## config.mk

```make
export PLATFORM = ihp-sg13g2
export DESIGN_NAME = lod_seq_scan
export DESIGN_NICKNAME = d
export VERILOG_FILES = /design/src/rtl/lod_seq_pkg.sv /design/src/rtl/lod4_bit.sv /design/src/rtl/lod_seq_scan.sv
export SDC_FILE = /design/constraint.sdc
export NUM_CORES = 1
export LEC_CHECK = 0
export BUFFER_PORTS_ARGS = -buffer_cell sg13g2_buf_2
export CORE_MARGIN = 20
export CORE_UTILIZATION = 46
export CTS_CLUSTER_DIAMETER = 80
export DETAILED_ROUTE_END_ITERATION = 6
export GPL_ROUTABILITY_DRIVEN = 0
export HOLD_SLACK_MARGIN = 0.06
export PLACE_DENSITY_LB_ADDON = 0.3
export SKIP_LAST_GASP = 1
export SYNTH_ARGS = -nofsm -noshare
export SYNTH_HDL_FRONTEND = slang
export SYNTH_HIERARCHICAL = 1
export SYNTH_SLANG_ARGS = --single-unit
```

## constraint.sdc

```tcl
create_clock -name clk -period 2.6 [get_ports clk]
set_input_delay 0.26 -clock clk [delete_from_list [all_inputs] [get_ports clk]]
set_output_delay 0.26 -clock clk [all_outputs]
set_load 0.03 [all_outputs]
```

## src/rtl/lod_seq_pkg.sv

```systemverilog
// rtl/lod_seq_pkg.sv - shared types and helpers for the sequential leading-one scanner
package lod_seq_pkg;

    typedef enum logic [1:0] {
        IDLE = 2'd0,
        SCAN = 2'd1,
        DONE = 2'd2
    } lod_seq_state_t;

    function automatic int lod_seq_nib(input int width);
        return width / 4;
    endfunction

    function automatic logic [1:0] lod_seq_enc4(input logic [3:0] d);
        logic [1:0] e;
        e = 2'd0;
        case (d)
            4'b1000: e = 2'd3;
            4'b0100: e = 2'd2;
            4'b0010: e = 2'd1;
            default: e = 2'd0;
        endcase
        return e;
    endfunction

endpackage

```

## src/rtl/lod4_bit.sv

```systemverilog
// rtl/lod4_bit.sv - 4-bit leading-one detector, one-hot output plus any-one flag
module lod4_bit (
    input  logic [3:0] a,
    output logic [3:0] d,
    output logic       or_out
);

    assign or_out = |a;
    assign d[3]   = a[3];
    assign d[2]   = ~a[3] & a[2];
    assign d[1]   = ~a[3] & ~a[2] & a[1];
    assign d[0]   = ~(|a[3:1]) & a[0];

endmodule

```

## src/rtl/lod_seq_scan.sv

```systemverilog
// rtl/lod_seq_scan.sv - nibble-serial leading-one detector; LOD_SEQ_BACK2BACK_EN overlaps retire with accept
module lod_seq_scan
    import lod_seq_pkg::*;
#(
    parameter int WIDTH = 16,
    parameter int POS_W = $clog2(WIDTH)
) (
    input  logic             clk,
    input  logic             rst_n,
    input  logic             in_valid,
    output logic             in_ready,
    input  logic [WIDTH-1:0] in_data,
    output logic             out_valid,
    input  logic             out_ready,
    output logic [POS_W-1:0] out_pos,
    output logic             out_zero,
    output logic [WIDTH-2:0] out_frac
);

    localparam int NIB   = lod_seq_nib(WIDTH);
    localparam int IDX_W = (NIB > 1) ? $clog2(NIB) : 1;
    localparam logic [IDX_W-1:0] IDX_TOP = IDX_W'(NIB - 1);

    lod_seq_state_t   state_q, state_d;
    logic [IDX_W-1:0] idx_q, idx_d;
    logic [WIDTH-1:0] data_q, data_d;
    logic             valid_q, valid_d;
    logic [POS_W-1:0] pos_q, pos_d;
    logic             zero_q, zero_d;
    logic [WIDTH-2:0] frac_q, frac_d;

    logic [3:0]       nib;
    logic [3:0]       lod_d;
    logic             lod_or;
    logic [POS_W-1:0] hit_pos;
    logic [WIDTH-2:0] hit_frac;
    logic             accept;

    assign nib = data_q[{idx_q, 2'b00} +: 4];

    lod4_bit u_lod (
        .a      (nib),
        .d      (lod_d),
        .or_out (lod_or)
    );

    assign hit_pos  = POS_W'({idx_q, lod_seq_enc4(lod_d)});
    // Shift the leading one out of the top so the bits below it land left-aligned.
    assign hit_frac = (WIDTH-1)'(data_q << (POS_W'(WIDTH - 1) - hit_pos));

`ifdef LOD_SEQ_BACK2BACK_EN
    assign in_ready = (state_q == IDLE) || ((state_q == DONE) && out_ready);
`else
    assign in_ready = (state_q == IDLE);
`endif

    assign accept = in_valid && in_ready;

    always_comb begin
        state_d = state_q;
        idx_d   = idx_q;
        data_d  = data_q;
        valid_d = valid_q;
        pos_d   = pos_q;
        zero_d  = zero_q;
        frac_d  = frac_q;
        case (state_q)
            IDLE: begin
                if (accept) begin
                    data_d  = in_data;
                    idx_d   = IDX_TOP;
                    state_d = SCAN;
                end
            end
            SCAN: begin
                if (lod_or) begin
                    pos_d   = hit_pos;
                    frac_d  = hit_frac;
                    zero_d  = 1'b0;
                    valid_d = 1'b1;
                    state_d = DONE;
                end else if (idx_q == '0) begin
                    pos_d   = '0;
                    frac_d  = '0;
                    zero_d  = 1'b1;
                    valid_d = 1'b1;
                    state_d = DONE;
                end else begin
                    idx_d = idx_q - 1'b1;
                end
            end
            DONE: begin
                if (out_ready) begin
                    valid_d = 1'b0;
                    // accept can only be high here when back-to-back operation is built in
                    if (accept) begin
                        data_d  = in_data;
                        idx_d   = IDX_TOP;
                        state_d = SCAN;
                    end else begin
                        state_d = IDLE;
                    end
                end
            end
            default: state_d = IDLE;
        endcase
    end

    always_ff @(posedge clk) begin
        if (!rst_n) begin
            state_q <= IDLE;
            idx_q   <= '0;
            data_q  <= '0;
            valid_q <= 1'b0;
            pos_q   <= '0;
            zero_q  <= 1'b0;
            frac_q  <= '0;
        end else begin
            state_q <= state_d;
            idx_q   <= idx_d;
            data_q  <= data_d;
            valid_q <= valid_d;
            pos_q   <= pos_d;
            zero_q  <= zero_d;
            frac_q  <= frac_d;
        end
    end

    assign out_valid = valid_q;
    assign out_pos   = pos_q;
    assign out_zero  = zero_q;
    assign out_frac  = frac_q;

endmodule

```

==> results.md <==
- Most used DFF post-synth: dfrbpq_1
- Post-Synthesis Cell Area: 4520 sq um
- TritonCTS clock tree: built
- Final Core Density: 57.1%
- Critical R2R Capture: out_frac[10]
- Max-fanout violation count: 0
- Final nets: 420
- RSZ-0062 raised after global routing: no
- Max-cap violation count: 0
- Crit-path slowest cell: dfrbpq_1
- Iteration-0 DRC Markers: 187
- DRT Wirelength: 9360 um
- CP required: 2690 ps
- Worst setup margin: 408 ps
- CP Class: reg -> reg
- Min Hold Slack: 206 ps
- Worst VDD drop: 3410 uV
- Tcrit/Tclk final: 84.3%
- Critical Path AT: 2280 ps
- Total GRT Usage: 6.81%
- Placed insts: 389
- Fin crit period: 2190 ps
- Fraction of layout cells with a size suffix above 1: 13.1%
- Worst Setup EP: out_frac[10]
- Worst r2r src: idx_q[0]
- Wire length on Metal2: 5010 um
- Vias in the first global route: 2416
- Final hold violations: 0
- Tapcells: 0
- WL/cell: 23.1 um
- Max-slew violation count: 0
- Largest net degree at the start of global routing: 9
- Tot Pwr: 1.56 mW
- Initial antenna violation count: 0
- Row count: 25
- Die Ht: 139 um
- Most frequent cells in the layout: dfrbpq_1, tiehi, buf_2
- Synth top area share: 44.4%
- Cts hold-fix bufs: 0
- #FFs+latches synth: 41
- Via count: 2441
- Post-Syn Instances: 305
- Pre-CTS setup slack: 472 ps
- Status: finished clean
- Cells on worst reg2reg path: 8
- Area of the placeable core: 9340 sq um
- DR WL Metal4: 374 um
- H-Tree Depth: 3
- CTS Buf Count: 9
- Cell taking the most area after synthesis: dfrbpq_1
- Metal3 wire len: 3980 um
- Initial DRT Pass Iterations: 4
- Crit-path cells: mux4_1 > nor2b_1 > nor2b_1 > a22oi_1 > buf_1 > a221oi_1 > nand2_1 > a221oi_1
- Ports: 42
- Critical-path maximum fanout: 8
- Initial Util: 48.4%
- Slowest stage delay, CP: 330 ps
- CTS Sinks: 41
- Max-slew headroom: 87.0%
- Register area share after synthesis: 44.4%
- Netlist cell types: 31
- DR DRC count: 0
- CP Launch Type: flip-flop
- Clock latency on the worst-skew pair: 230 ps
- Worst slew pin tran: 327 ps
- Critical Path Source: idx_q[0]
- Worst Hold Class: in -> reg
- Finished Layout Cells: 405
- Width of the die: 139 um
- Antenna-violating nets left: 0
- Post-route cell area: 5340 sq um
- Post-DR vias/cell: 6.03
- Remaining Overflow, GRT: 0
- Number of port buffers: 41
- TNS Setup: 0 ps
- P per Cell Area: 292 nW/um^2
- Synth warn: 4
- Synthesis-to-finish area growth: 18.1%
- Worst setup EP type: flip-flop
- # setup viols final: 0
- Setup slack, reg-to-reg: 410 ps
- Register clock-pin slew on the reported worst setup and hold paths: 50 ps
- Cts repair resizes: 0
- Die ar.: 19400 sq um
- Global-route wire length before repair: 14900 um
- DP HPWL: 7530 um
- Placed Instance Area: 5170 sq um
- Avg Cell Area, Syn: 14.8 sq um
- # Post-CTS Setup Buffers: 0
- Number of fill cells in the layout: 541
- Root Driver: buf_4
- Clock Skews: 4.55 ps
- Synth top area cells: dfrbpq_1, o21ai_1, nand2_1, mux4_1, a21oi_1
- Leakage: 268 nW
- Diodes inserted: 0
- Max frequency: 456 MHz
- CTS Buffer Depth: 2
[Yosys cell counts, drive strengths merged (9+ instances only)]
library cell / number
nand2: 40
a21oi: 25
and2: 9
buf: 19
a221oi: 10
dfrbpq: 41
nor2: 30
inv: 18
o21ai: 32
a22oi: 19
nand3: 25
[logic make-up (layout without fill, tap and decap cells)]
| family | Yosys count | in the layout | synth area share (%) |
|---|---|---|---|
| other | 1 | 41 | 0.161 |
| muxes | 7 | 7 | 5.46 |
| DFF | 41 | 41 | 44.4 |
| and+or+nand+nor | 131 | 131 | 24.2 |
| buffers and inverters | 37 | 97 | 5.94 |
| xor gates and xnor gates | 1 | 1 | 0.321 |
| AOI/OAI and AO/OA | 87 | 87 | 19.5 |
[critical path, delay by kind of cell (launching register included)]
kind	cells	cell delay, ps
AOI/OAI and AO/OA	3	600
buffers and inverters	1	180
DFF	1	330
muxes	1	330
and+or+nand+nor	3	600
[layout make-up]
type	instances	area (sq um)	area share [%]
multi-input combinational	226	2240	41.9
sequential	41	2010	37.6
timing repair buffer	63	532	9.96
tie	41	298	5.57
clock buffer	9	131	2.45
inverter	18	98.0	1.83
clock inverter	7	38.1	0.714
[layer usage]
metal	part of all wire (%)	track usage, %
Metal5	0	0
Metal4	4.0	0.192
Metal2	54	17.7
Metal3	42	10.3
[flip-flops by register name (all words and copies together), names as in the netlist]
name       flops
data_q        16
idx_q          2
out_valid      1
out_pos        4
out_zero       1
state_q        2
out_frac      15
[report_power, final]
group | switching, mW | internal (mW) | total (mW)
Combinational | 0.207 | 0.136 | 0.344
Sequential | 0.0323 | 0.899 | 0.931
Clock | 0.148 | 0.135 | 0.284
Total | 0.388 | 1.17 | 1.56
[worst min-delay path by stage]
stage	startpoint	end	slack, ps	cells after the start
6_report	in_data[2]	data_q[2]	210	3
3_3_place_gp	out_frac[7]	out_frac[7]	270	2
2_1_floorplan	data_q[15]	data_q[15]	280	2
3_5_place_dp	out_frac[4]	out_frac[4]	280	2
5_1_grt	in_data[6]	data_q[6]	190	3
4_1_cts	in_data[12]	data_q[12]	190	3
Power figures use the tool's default switching activity.
